<file path="config.mk">
export PLATFORM = ihp-sg13g2
export DESIGN_NAME = ordenador4_ctrl_flat
export DESIGN_NICKNAME = d
export VERILOG_FILES = /design/src/rtl/ordenador4_ctrl_if.sv /design/src/rtl/ordenador4_ctrl.sv /design/src/flat_wrapper.sv
export SDC_FILE = /design/constraint.sdc
export NUM_CORES = 1
export LEC_CHECK = 0
export ABC_AREA = 1
export BUFFER_PORTS_ARGS = -buffer_cell sg13g2_buf_2
export CAP_MARGIN = 20
export CORE_UTILIZATION = 45
export DETAILED_ROUTE_END_ITERATION = 10
export SLEW_MARGIN = 20
export SYNTH_ARGS = -nofsm -noshare
export SYNTH_HDL_FRONTEND = slang
export SYNTH_HIERARCHICAL = 1
export SYNTH_SLANG_ARGS = --single-unit
export TNS_END_PERCENT = 20
</file>
<file path="constraint.sdc">
create_clock -name clk -period 2.2 [get_ports clk]
set_input_delay 0.33 -clock clk [delete_from_list [all_inputs] [get_ports clk]]
set_output_delay 0.33 -clock clk [all_outputs]
set_load 0.05 [all_outputs]
</file>
<file path="src/rtl/ordenador4_ctrl_if.sv">
// Handshake bundle for the 4-entry sorter: input stream, output stream
// and the busy flag. The slave modport is the sorter's view.
interface ordenador4_ctrl_if;
  logic       in_valid;
  logic [7:0] in_data;
  logic       in_ready;
  logic       out_valid;
  logic [7:0] out_data;
  logic       out_last;
  logic       out_ready;
  logic       busy;

  modport slave (
    input  in_valid, in_data, out_ready,
    output in_ready, out_valid, out_data, out_last, busy
  );

  modport master (
    output in_valid, in_data, out_ready,
    input  in_ready, out_valid, out_data, out_last, busy
  );
endinterface

</file>
<file path="src/rtl/ordenador4_ctrl.sv">
// Four-entry, 8-bit ascending sorter. Loads four values, runs a fixed
// six-step bubble network through a single shared comparator, then streams
// the sorted values out with a last marker on the largest one.

// Unsigned less-than comparator shared by every sort step.
module comparador8b (
  input  logic [7:0] a,
  input  logic [7:0] b,
  output logic       s
);
  assign s = (a < b);
endmodule

module ordenador4_ctrl (
  input  logic                clk,
  input  logic                rst,
  ordenador4_ctrl_if.slave    bus
);

  typedef enum logic [1:0] {
    LOAD = 2'd0,
    SORT = 2'd1,
    OUT  = 2'd2
  } state_t;

  state_t     state_q, state_d;
  logic [1:0] wcnt_q, wcnt_d;
  logic [1:0] rcnt_q, rcnt_d;
  logic [2:0] step_q, step_d;
  logic [7:0] r_q [4];
  logic [7:0] r_d [4];

  logic [1:0] pairLo;
  logic [1:0] pairHi;
  logic [7:0] cmpA;
  logic [7:0] cmpB;
  logic       cmpLess;
  logic       inReady;
  logic       outValid;

  // Map the sort step to the lower index of the pair it compares; the
  // sequence 0,1,2,0,1,0 is a complete bubble sort of four entries.
  always_comb begin
    pairLo = 2'd0;
    case (step_q)
      3'd0, 3'd3, 3'd5: pairLo = 2'd0;
      3'd1, 3'd4:       pairLo = 2'd1;
      3'd2:             pairLo = 2'd2;
      default:          pairLo = 2'd0;
    endcase
    pairHi = pairLo + 2'd1;
    cmpA   = r_q[pairHi];
    cmpB   = r_q[pairLo];
  end

  comparador8b u_cmp (
    .a (cmpA),
    .b (cmpB),
    .s (cmpLess)
  );

  // Handshake flags come only from registered state; reset forces both low
  // so nothing is offered or accepted while the block is being cleared.
  assign inReady       = (state_q == LOAD) && !rst;
  assign outValid      = (state_q == OUT)  && !rst;
  assign bus.in_ready  = inReady;
  assign bus.out_valid = outValid;
  assign bus.out_data  = r_q[rcnt_q];
  assign bus.out_last  = (state_q == OUT) && (rcnt_q == 2'd3);
  assign bus.busy      = (state_q != LOAD);

  // Next-state logic: load counter, sort network step, output counter.
  always_comb begin
    state_d = state_q;
    wcnt_d  = wcnt_q;
    rcnt_d  = rcnt_q;
    step_d  = step_q;
    for (int i = 0; i < 4; i++) begin
      r_d[i] = r_q[i];
    end

    case (state_q)
      LOAD: begin
        if (bus.in_valid && inReady) begin
          r_d[wcnt_q] = bus.in_data;
          wcnt_d      = wcnt_q + 2'd1;
          if (wcnt_q == 2'd3) begin
            state_d = SORT;
          end
        end
      end
      SORT: begin
        // Strictly-less swap keeps equal values in place.
        if (cmpLess) begin
          r_d[pairLo] = r_q[pairHi];
          r_d[pairHi] = r_q[pairLo];
        end
        if (step_q == 3'd5) begin
          step_d  = 3'd0;
          state_d = OUT;
        end else begin
          step_d = step_q + 3'd1;
        end
      end
      OUT: begin
        if (outValid && bus.out_ready) begin
          rcnt_d = rcnt_q + 2'd1;
          if (rcnt_q == 2'd3) begin
            state_d = LOAD;
          end
        end
      end
      default: begin
        state_d = LOAD;
      end
    endcase
  end

  // State and datapath registers with synchronous reset.
  always_ff @(posedge clk) begin
    if (rst) begin
      state_q <= LOAD;
      wcnt_q  <= 2'd0;
      rcnt_q  <= 2'd0;
      step_q  <= 3'd0;
      for (int i = 0; i < 4; i++) begin
        r_q[i] <= 8'h00;
      end
    end else begin
      state_q <= state_d;
      wcnt_q  <= wcnt_d;
      rcnt_q  <= rcnt_d;
      step_q  <= step_d;
      for (int i = 0; i < 4; i++) begin
        r_q[i] <= r_d[i];
      end
    end
  end

endmodule

</file>
<file path="src/flat_wrapper.sv">
// flat-port wrapper written by rule: the top's interface ports become plain ports
module ordenador4_ctrl_flat 
  (clk, rst, bus_in_valid, bus_in_data, bus_out_ready, bus_in_ready, bus_out_valid, bus_out_data, bus_out_last, bus_busy);
  ordenador4_ctrl_if bus_i ();
  input  logic clk;
  input  logic rst;
  input wire logic [$bits(bus_i.in_valid)-1:0] bus_in_valid;
  input wire logic [$bits(bus_i.in_data)-1:0] bus_in_data;
  input wire logic [$bits(bus_i.out_ready)-1:0] bus_out_ready;
  output wire logic [$bits(bus_i.in_ready)-1:0] bus_in_ready;
  output wire logic [$bits(bus_i.out_valid)-1:0] bus_out_valid;
  output wire logic [$bits(bus_i.out_data)-1:0] bus_out_data;
  output wire logic [$bits(bus_i.out_last)-1:0] bus_out_last;
  output wire logic [$bits(bus_i.busy)-1:0] bus_busy;
  assign bus_i.in_valid = bus_in_valid;
  assign bus_i.in_data = bus_in_data;
  assign bus_i.out_ready = bus_out_ready;
  assign bus_in_ready = bus_i.in_ready;
  assign bus_out_valid = bus_i.out_valid;
  assign bus_out_data = bus_i.out_data;
  assign bus_out_last = bus_i.out_last;
  assign bus_busy = bus_i.busy;
  ordenador4_ctrl u_core (.clk(clk), .rst(rst), .bus(bus_i));
endmodule
</file>
==> impl_metrics.env, run 1 <==
export IMPL_finalCritPeriodShare=0.9235
export IMPL_timing_fmax_mhz=492.2
export IMPL_grt_max_degree=9
export IMPL_crit_fanout=8
export IMPL_overflow=0
export IMPL_rows=29
export IMPL_synth_seq_cells=43
export IMPL_slowest_delay_ps=220
export IMPL_highest_signal_layer="Metal4"
export IMPL_seq_area_sq_mm=0.002110
export IMPL_synth_top_area_frac=0.3591
export IMPL_wirelength_um=12730
export IMPL_wl_metal4_um=649
export IMPL_grt_antenna_before_repair=0
export IMPL_multi_input_area_sq_mm=0.003164
export IMPL_syn_to_final_growth_pct=13.36
export IMPL_p_leak_nw=377.2
export IMPL_yosysSeqAreaShare=0.3591
export IMPL_drv_fanout=0
export IMPL_cp_slowest_cell="dfrbpq_2"
export IMPL_crit_family="simple AND/OR/NAND/NOR gates"
export IMPL_worstSetupStartpointType="flip-flop"
export IMPL_finalMaxSlewViolations=0
export IMPL_ios=24
export IMPL_wl_metal2_um=6387
export IMPL_routed_via_density=5.606
export IMPL_synthTopCellsByCount="nand2_1, nor2_1, a21oi_1, inv_1, dfrbpq_1"
export IMPL_antenna_left=0
export IMPL_dr_wl_metal3_um=5692
export IMPL_rsz0062_at_grt="false"
export IMPL_cp_required_ps=2320
export IMPL_fin_util=0.5332
export IMPL_die_y_um=149.2
export IMPL_ctsHoldBuffers=0
export IMPL_wl_per_cell_um=21.25
export IMPL_end_kind="flip-flop"
export IMPL_numCtsBuffers=9
export IMPL_yosysWarnings=5
export IMPL_fin_crit_ps=2032
export IMPL_maxCapViolCount=0
export IMPL_grt_usage=0.08298
export IMPL_dp_hpwl_um=9653
export IMPL_nets=608
export IMPL_clockBufferDepth=2
export IMPL_crit_path_frequent_cell="nand2_1"
export IMPL_critPathArrivalTime_ps=2150
export IMPL_avgSynthCellArea_sq_um=11.73
export IMPL_hp_class="flip-flop to flip-flop"
export IMPL_worst_path_buf_inv=4
export IMPL_clock_latency_ps=240
export IMPL_status="finished, final reports clean"
export IMPL_num_vias=3358
export IMPL_drcViolationCount=0
export IMPL_ctsHtreeMaxLevel=3
export IMPL_path_clk_slew_ps=50
export IMPL_place_congestion=0.4950
export IMPL_synth_distinct_cells=25
export IMPL_hold_violations=0
export IMPL_first_iter_violations=227
export IMPL_core_area_sq_mm=0.01247
export IMPL_tightestPinTransition_ps=587.8
export IMPL_synthMostInstantiatedCell="nand2_1"
export IMPL_maxSlewHeadroom=0.7656
export IMPL_tns_ps=0
export IMPL_cts_sinks=43
export IMPL_worst_setup_path_type="flip-flop to flip-flop"
export IMPL_antenna_cells=0
export IMPL_firstDrtPassIters=4
export IMPL_drive_above_1_share=0.1369
export IMPL_ctsRootBufferMaster="buf_4"
export IMPL_grt_pass1_wl_um=20750
export IMPL_port_buffers=23
export IMPL_ir_drop_mv=8.744
export IMPL_start_util=0.4704
export IMPL_synth_flop_cell="dfrbpq_1"
export IMPL_power_density_mw_per_mm2=242.2
export IMPL_cts_tree="done"
export IMPL_synth_area_leaders="dfrbpq_1, nand2_1, a21oi_1"
export IMPL_grt_pass1_vias=3296
export IMPL_taps=0
export IMPL_die_w_um=149.2
export IMPL_fillers=794
export IMPL_die_area_sq_mm=0.02225
export IMPL_synthCells=500
export IMPL_yosysTopAreaCell="dfrbpq_1"
export IMPL_setup_viol=0
export IMPL_finClkSkew_ps=6.786
export IMPL_synth_area_sq_mm=0.005866
worst reg2reg max path, stage delays in order (launching register included):
cell      delay, ps
dfrbpq_2        220
inv_2            50
nand2_2          50
nand3_1          60
nand2_2          70
buf_2           120
nor2_1          110
a21oi_1          50
nand2_1          70
inv_4            30
nor2_2           60
nor2_2           50
nor2_2           50
nand2_1          50
nand2_1          30
nand2_1          50
nand2_1          40
nand2_1          50
nand2_1          40
nand2_1          80
nand2_2          60
nand3_1         160
buf_2           190
nand2_1          60
nand2_1          50
a21oi_1          70
sequential cells by signal (all words and copies together) (netlist names), named ones only:
| signal | count |
|---|---|
| u_core/rcnt_q | 2 |
| u_core/r_q | 32 |
| u_core/state_q | 2 |
| u_core/wcnt_q | 2 |
| u_core/step_q | 3 |
placed cells by master, fill, tap and decap left out:
master	instances
buf_1	30
inv_4	6
nor2b_1	13
nor2_1	54
xnor2_1	1
dfrbpq_2	2
inv_1	55
nand4_1	1
buf_2	33
a21oi_1	53
a22oi_1	11
o21ai_1	37
and2_1	2
nor3_2	10
nand3b_1	1
nor3_1	11
inv_2	3
nor2_2	6
tiehi	43
nand2_1	151
buf_4	11
dfrbpq_1	41
nand3_1	8
nand2b_1	5
nand2_2	11
repair_timing:
item / in CTS / in global routing
hold endpoints to repair: 0 / 0
endpoints found under the setup margin: 0 / 26
resized for setup: 0 / 10
setup buffers: 0 / 7
cells by family after synthesis:
family                    share of synthesized area
and+or+nand+nor                              0.3768
AOI/OAI and AO/OA                            0.1595
buffers and inverters                        0.1008
DFF                                          0.3591
xor gates and xnor gates                   0.002475
other                                      0.001237
power by group:
part	internal, mW	switching (mW)	total (mW)
logic	0.0537	0.110	0.164
clock network	0.157	0.202	0.360
registers	1.08	0.00853	1.09
total	1.29	0.321	1.61
path summary, 6_finish.rpt:
| kind | to | slack (ps) | start | depth (start not counted) |
|---|---|---|---|---|
| worst min-delay path | u_core/r_q[3][5]$_SDFFE_PP0P_ | 300 | u_core/r_q[3][5]$_SDFFE_PP0P_ | 2 |
| worst min register to register | u_core/r_q[3][5]$_SDFFE_PP0P_ | 300 | u_core/r_q[3][5]$_SDFFE_PP0P_ | 2 |
| worst max-delay path | u_core/r_q[1][0]$_SDFFE_PP0P_ | 170 | u_core/step_q[2]$_SDFFE_PP0P_ | 25 |
| worst max register to register | u_core/r_q[1][0]$_SDFFE_PP0P_ | 170 | u_core/step_q[2]$_SDFFE_PP0P_ | 25 |
final cells by class:
type,instances,share of cell area
multi-input cells,375,0.4759
flip-flops and latches,43,0.3173
repair buffers,65,0.08213
inverters,59,0.05402
tie cells,43,0.04693
clock buffers,9,0.01965
clock inverters,5,0.004093
per-layer routing:
layer,up-vias,global-route usage
Metal5,-,0
Metal2,1468,0.2037
Metal3,117,0.1355
Metal1,1773,-
Metal4,0,0
stage by stage:
stage               worst slack [ps]  instance area, sq um  hold WS (ps)  power, mW  instances
floorplan                      314.6                  6171         276.5      1.222        542
global placement               76.34                  6416         291.1      1.262        578
detailed placement             59.12                  6416         288.8      1.263        578
CTS                            35.46                  6574         302.9      1.617        592
global route                   2.476                  6650         296.0      1.676        599
finish                         168.4                  6650         304.6      1.611        599
Note: power is estimated with default switching activity, not from simulation.
==> run 2: changes to the inputs <==
Settings changed: CORE_UTILIZATION 45 to 40.
==> run 2 against run 1 <==
Worst setup slack gained 22 ps. Sequential power about the same. Worst hold slack better by 7.4 ps. Sequential share of layout area shrank 0.078 points. Cell area increased by 0.25%. Via count is 0.89% higher.
==> impl_metrics.env, run 2 (synthesis gave the netlist of run 1 again) <==
export IMPL_crit_fanout=8
export IMPL_grt_usage=0.07545
export IMPL_end_kind="flip-flop"
export IMPL_rows=31
export IMPL_worst_setup_path_type="flip-flop to flip-flop"
export IMPL_rsz0062_at_grt="false"
export IMPL_drive_above_1_share=0.1374
export IMPL_hold_violations=0
export IMPL_layout_common_cells="nand2_1, inv_1, nor2_1, a21oi_1, tiehi"
export IMPL_taps=0
export IMPL_critPathArrivalTime_ps=2130
export IMPL_fin_crit_ps=2010
export IMPL_slowest_delay_ps=220
export IMPL_crit_family="simple AND/OR/NAND/NOR gates"
export IMPL_finalMaxSlewViolations=0
export IMPL_ctsHtreeMaxLevel=3
export IMPL_grt_antenna_before_repair=0
export IMPL_grt_pass1_wl_um=20830
export IMPL_ir_drop_mv=5.705
export IMPL_grt_pass1_vias=3346
export IMPL_crit_chain="inv_2 -> nand2_2 -> nand3_1 -> buf_2 -> nor2_1 -> nor2b_1 -> o21ai_1 -> nor2_2 -> nor2_1 -> nand3_1 -> nand2_1 -> nand2_1 -> nand2_1 -> nand2_1 -> nand2_1 -> nand2_1 -> nand2_1 -> nand2_2 -> o21ai_1 -> buf_4 -> o21ai_1 -> a21oi_1"
export IMPL_start_util=0.4155
export IMPL_numCtsBuffers=9
export IMPL_grt_max_degree=9
export IMPL_clock_latency_ps=240
export IMPL_syn_to_final_growth_pct=13.64
export IMPL_ios=24
export IMPL_maxSlewHeadroom=0.7618
export IMPL_drcViolationCount=0
export IMPL_p_leak_nw=477.7
export IMPL_hp_class="flip-flop to flip-flop"
export IMPL_setup_viol=0
export IMPL_place_congestion=0.5001
export IMPL_core_area_sq_mm=0.01412
export IMPL_finClkSkew_ps=10.01
export IMPL_worst_path_buf_inv=3
export IMPL_dp_hpwl_um=9922
export IMPL_wl_per_cell_um=21.80
export IMPL_nets=606
export IMPL_die_w_um=156.1
export IMPL_total_power_mw=1.607
export IMPL_die_y_um=156.1
export IMPL_timing_fmax_mhz=497.6
export IMPL_tightestPinTransition_ps=597.3
export IMPL_largest_reg_flops=32
export IMPL_port_buffers=23
export IMPL_drv_fanout=0
export IMPL_clockBufferDepth=2
export IMPL_die_area_sq_mm=0.02437
export IMPL_worstSetupStartpointType="flip-flop"
export IMPL_path_clk_slew_ps=50
export IMPL_num_vias=3388
export IMPL_largest_register="u_core/r_q"
export IMPL_cp_slowest_cell="dfrbpq_2"
export IMPL_ctsHoldBuffers=0
export IMPL_cts_tree="done"
export IMPL_firstDrtPassIters=5
export IMPL_status="finished, final reports clean"
export IMPL_cp_required_ps=2320
export IMPL_crit_path_frequent_cell="nand2_1"
export IMPL_layout_commonest_cell="nand2_1"
export IMPL_maxCapViolCount=0
export IMPL_reg_top3="u_core/r_q (32), u_core/step_q (3)"
export IMPL_tns_ps=0
export IMPL_cts_sinks=43
export IMPL_antenna_cells=0
export IMPL_fin_util=0.4722
export IMPL_routed_via_density=5.675
export IMPL_overflow=0
export IMPL_ctsRootBufferMaster="buf_4"
export IMPL_wirelength_um=13020
export IMPL_antenna_left=0
export IMPL_fin_hold_ws_ps=312.0
export IMPL_power_density_mw_per_mm2=241.1
export IMPL_finalCritPeriodShare=0.9135
export IMPL_first_iter_violations=271
run 2: what timing repair did:
action                     CTS  global route
setup endpoints to repair    0            32
setup buffers                0             4
gates resized for setup      0            11
run 2: final cells by class:
class                           count  area (sq um)
Sequential cell                    43          2110
Timing Repair Buffer               63         566.1
Clock inverter                      5         27.22
Tie cell                           43         312.1
Fill cell                         926          7452
Clock buffer                        9         130.6
Multi-Input combinational cell    375          3164
Inverter                           59         355.6
run 2: where the power goes:
part	switching (mW)	internal, mW	total, mW
logic	0.112	0.0551	0.167
registers	0.00830	1.08	1.09
clock network	0.196	0.157	0.353
total	0.316	1.29	1.61
run 2: through the flow:
step | worst slack, ps | cell area (sq um) | instances
floorplan | 314.6 | 6171 | 542
global placement | 102.5 | 6452 | 580
detailed placement | 82.39 | 6452 | 580
CTS | 63.48 | 6610 | 594
global route | 14.51 | 6666 | 597
finish | 190.4 | 6666 | 597
run 2: worst reg2reg max path, stage delays in order, from the launching register on:
cell and delay (ps):
dfrbpq_2 220, inv_2 50, nand2_2 40, nand3_1 110, buf_2 160, nor2_1 110
nor2b_1 60, o21ai_1 70, nor2_2 80, nor2_1 80, nand3_1 80, nand2_1 40
nand2_1 40, nand2_1 40, nand2_1 50, nand2_1 40, nand2_1 50, nand2_1 60
nand2_2 70, o21ai_1 110, buf_4 180, o21ai_1 70, a21oi_1 70
run 2: path summary, 6_finish.rpt:
check	startpoint	endpoint	slack, ps	depth (start not counted)
worst max-delay path	u_core/step_q[2]$_SDFFE_PP0P_	u_core/r_q[3][6]$_SDFFE_PP0P_	190	22
worst min-delay path	u_core/r_q[3][3]$_SDFFE_PP0P_	u_core/r_q[3][3]$_SDFFE_PP0P_	310	2
worst max register to register	u_core/step_q[2]$_SDFFE_PP0P_	u_core/r_q[3][6]$_SDFFE_PP0P_	190	22
worst min register to register	u_core/r_q[3][3]$_SDFFE_PP0P_	u_core/r_q[3][3]$_SDFFE_PP0P_	310	2
run 2: metal layers:
metal | wire length, um | part of all wire | up-vias | GRT usage
Metal5 | 57 | 0.0044 | - | 0
Metal4 | 959 | 0.074 | 14 | 0.003558
Metal3 | 5710 | 0.44 | 157 | 0.1243
Metal2 | 6289 | 0.48 | 1456 | 0.1801
Metal1 | - | - | 1761 | -
==> run 3: changes to the inputs <==
==> constraint.sdc (replaced) <==
create_clock -name clk -period 2.2 [get_ports clk]
set_input_delay 0 -clock clk [delete_from_list [all_inputs] [get_ports clk]]
set_output_delay 0 -clock clk [all_outputs]
set_load 0.05 [all_outputs]
==> run 3 against run 2 <==
Core utilization increased by 0.93 points. First-iteration DRC count decreased by 4.1%. Register-to-register slack about the same. Global-route usage about the same. Die area unchanged. Worst setup slack got worse by 1.4 ps. Largest cell class unchanged.
==> impl_metrics.env, run 3 (synthesis gave the netlist of run 1 again) <==
export IMPL_crit_family="simple AND/OR/NAND/NOR gates"
export IMPL_setup_viol=0
export IMPL_wirelength_um=13040
export IMPL_dp_hpwl_um=9922
export IMPL_drcViolationCount=0
export IMPL_switching_share=0.1958
export IMPL_p_leak_nw=472.6
export IMPL_combPwrFrac=0.109
export IMPL_crit_path_frequent_cell="nand2_1"
export IMPL_min_delay_path_depth=4
export IMPL_r2r_cells=22
export IMPL_start_util=0.4155
export IMPL_worst_path_buf_inv=3
export IMPL_hold_violations=0
export IMPL_crit_fanout=8
export IMPL_clockPowerShare=0.219
export IMPL_status="finished, final reports clean"
export IMPL_numCtsBuffers=9
export IMPL_finalCritPeriodShare=0.9141
export IMPL_fin_crit_ps=2011
export IMPL_port_buffers=23
export IMPL_seq_area_sq_mm=0.002110
export IMPL_worstSetupStartpointType="flip-flop"
export IMPL_total_power_mw=1.616
export IMPL_finalMaxSlewViolations=0
export IMPL_fillers=916
export IMPL_slowest_delay_ps=220
export IMPL_drv_fanout=0
export IMPL_clockBufferDepth=2
export IMPL_overflow=0
export IMPL_nets=614
export IMPL_grt_usage=0.07565
export IMPL_grt_max_degree=9
export IMPL_syn_to_final_growth_pct=15.87
export IMPL_layout_common_cells="nand2_1, inv_1, nor2_1, a21oi_1, tiehi"
export IMPL_cts_sinks=43
export IMPL_p_switching_uw=316.5
export IMPL_first_iter_violations=260
export IMPL_crit_chain="inv_2 -> nand2_2 -> nand3_1 -> buf_2 -> nor2_1 -> nor2b_1 -> o21ai_1 -> nor2_2 -> nor2_1 -> nand3_1 -> nand2_1 -> nand2_1 -> nand2_1 -> nand2_1 -> nand2_1 -> nand2_1 -> nand2_1 -> nand2_2 -> o21ai_1 -> buf_4 -> o21ai_1 -> a21oi_1"
export IMPL_cp_required_ps=2310
export IMPL_share_seq_of_total_power=0.673
export IMPL_layout_commonest_cell="nand2_1"
export IMPL_clock_latency_ps=240
export IMPL_antenna_cells=0
export IMPL_rsz0062_at_grt="false"
export IMPL_die_w_um=156.1
export IMPL_routed_via_density=5.676
export IMPL_timing_fmax_mhz=497.3
export IMPL_place_congestion=0.5001
export IMPL_firstDrtPassIters=5
export IMPL_die_area_sq_mm=0.02437
export IMPL_wl_per_cell_um=21.55
export IMPL_hp_class="input port to flip-flop"
export IMPL_maxCapViolCount=0
export IMPL_antenna_left=0
export IMPL_end_kind="flip-flop"
export IMPL_finClkSkew_ps=10.07
export IMPL_path_clk_slew_ps=40
export IMPL_ios=24
export IMPL_power_density_mw_per_mm2=237.7
export IMPL_largest_register="u_core/r_q"
export IMPL_rows=31
export IMPL_cp_slowest_cell="dfrbpq_2"
export IMPL_tns_ps=0
export IMPL_cts_tree="done"
export IMPL_multi_input_area_sq_mm=0.003164
export IMPL_ctsHtreeMaxLevel=3
export IMPL_drive_above_1_share=0.1355
export IMPL_ir_drop_mv=5.707
export IMPL_grt_pass1_vias=3378
export IMPL_p_int_mw=1.299
export IMPL_critPathArrivalTime_ps=2120
export IMPL_ctsRootBufferMaster="buf_4"
export IMPL_die_y_um=156.1
export IMPL_core_area_sq_mm=0.01412
export IMPL_taps=0
export IMPL_maxSlewHeadroom=0.7818
export IMPL_worst_setup_path_type="flip-flop to flip-flop"
export IMPL_reg_top3="u_core/r_q (32), u_core/step_q (3)"
export IMPL_grt_pass1_wl_um=20930
export IMPL_grt_antenna_before_repair=0
export IMPL_num_vias=3434
export IMPL_largest_reg_flops=32
export IMPL_path_depth=22
export IMPL_tightestPinTransition_ps=547.2
-- run 3: what timing repair did --
| action | in CTS | in global routing |
|---|---|---|
| setup buffers | 0 | 4 |
| hold buffers | 8 | 0 |
| hold endpoints to repair | 8 | 0 |
| resized for setup | 0 | 11 |
| endpoints found under the setup margin | 0 | 32 |
-- run 3: metrics by stage --
step	utilization	hold slack [ps]	cells	cell area (sq um)	setup slack (ps)
after global routing	0.4814	101.4	605	6797	14.51
after floorplan	-	124.8	542	6171	314.6
after detailed placement	0.4570	228.0	580	6452	82.39
after CTS	0.4774	76.63	602	6741	63.48
after global placement	0.4570	232.6	580	6452	102.5
final	0.4814	101.2	605	6797	189.0
-- run 3: power by group through the flow --
stage / combinational [mW] / clock, mW / sequential [mW]
after floorplan: 0.123 / 0 / 1.10
after global placement: 0.161 / 0 / 1.10
after detailed placement: 0.163 / 0 / 1.10
after CTS: 0.172 / 0.365 / 1.09
after global routing: 0.197 / 0.393 / 1.09
final: 0.175 / 0.353 / 1.09
-- run 3: final timing paths --
path / startpoint / to / slack [ps]
worst min register to register: u_core/r_q[3][3]$_SDFFE_PP0P_ / u_core/r_q[3][3]$_SDFFE_PP0P_ / 310
worst max-delay path: u_core/step_q[2]$_SDFFE_PP0P_ / u_core/r_q[3][3]$_SDFFE_PP0P_ / 190
worst max register to register: u_core/step_q[2]$_SDFFE_PP0P_ / u_core/r_q[3][3]$_SDFFE_PP0P_ / 190
worst min-delay path: bus_out_ready / flip-flop / 100
-- run 3: worst min-delay path, stage by stage --
cell	delay [ps]
buf_2	60
and2_1	90
o21ai_1	120
nor2_1	40
-- run 3: final cells by class --
cell class              count  share of cell area
multi-input cells         375              0.4656
flip-flops and latches     43              0.3105
repair buffers             71              0.1025
inverters                  59             0.05232
tie cells                  43             0.04592
clock buffers               9             0.01922
clock inverters             5            0.004004
-- run 3: per-layer routing --
layer   global-route usage  wire [um]  vias up
Metal1                   -          -     1777
Metal2              0.1803       6276     1497
Metal3              0.1249       5766      152
Metal4            0.003558        951        8
Metal5                   0         44        -
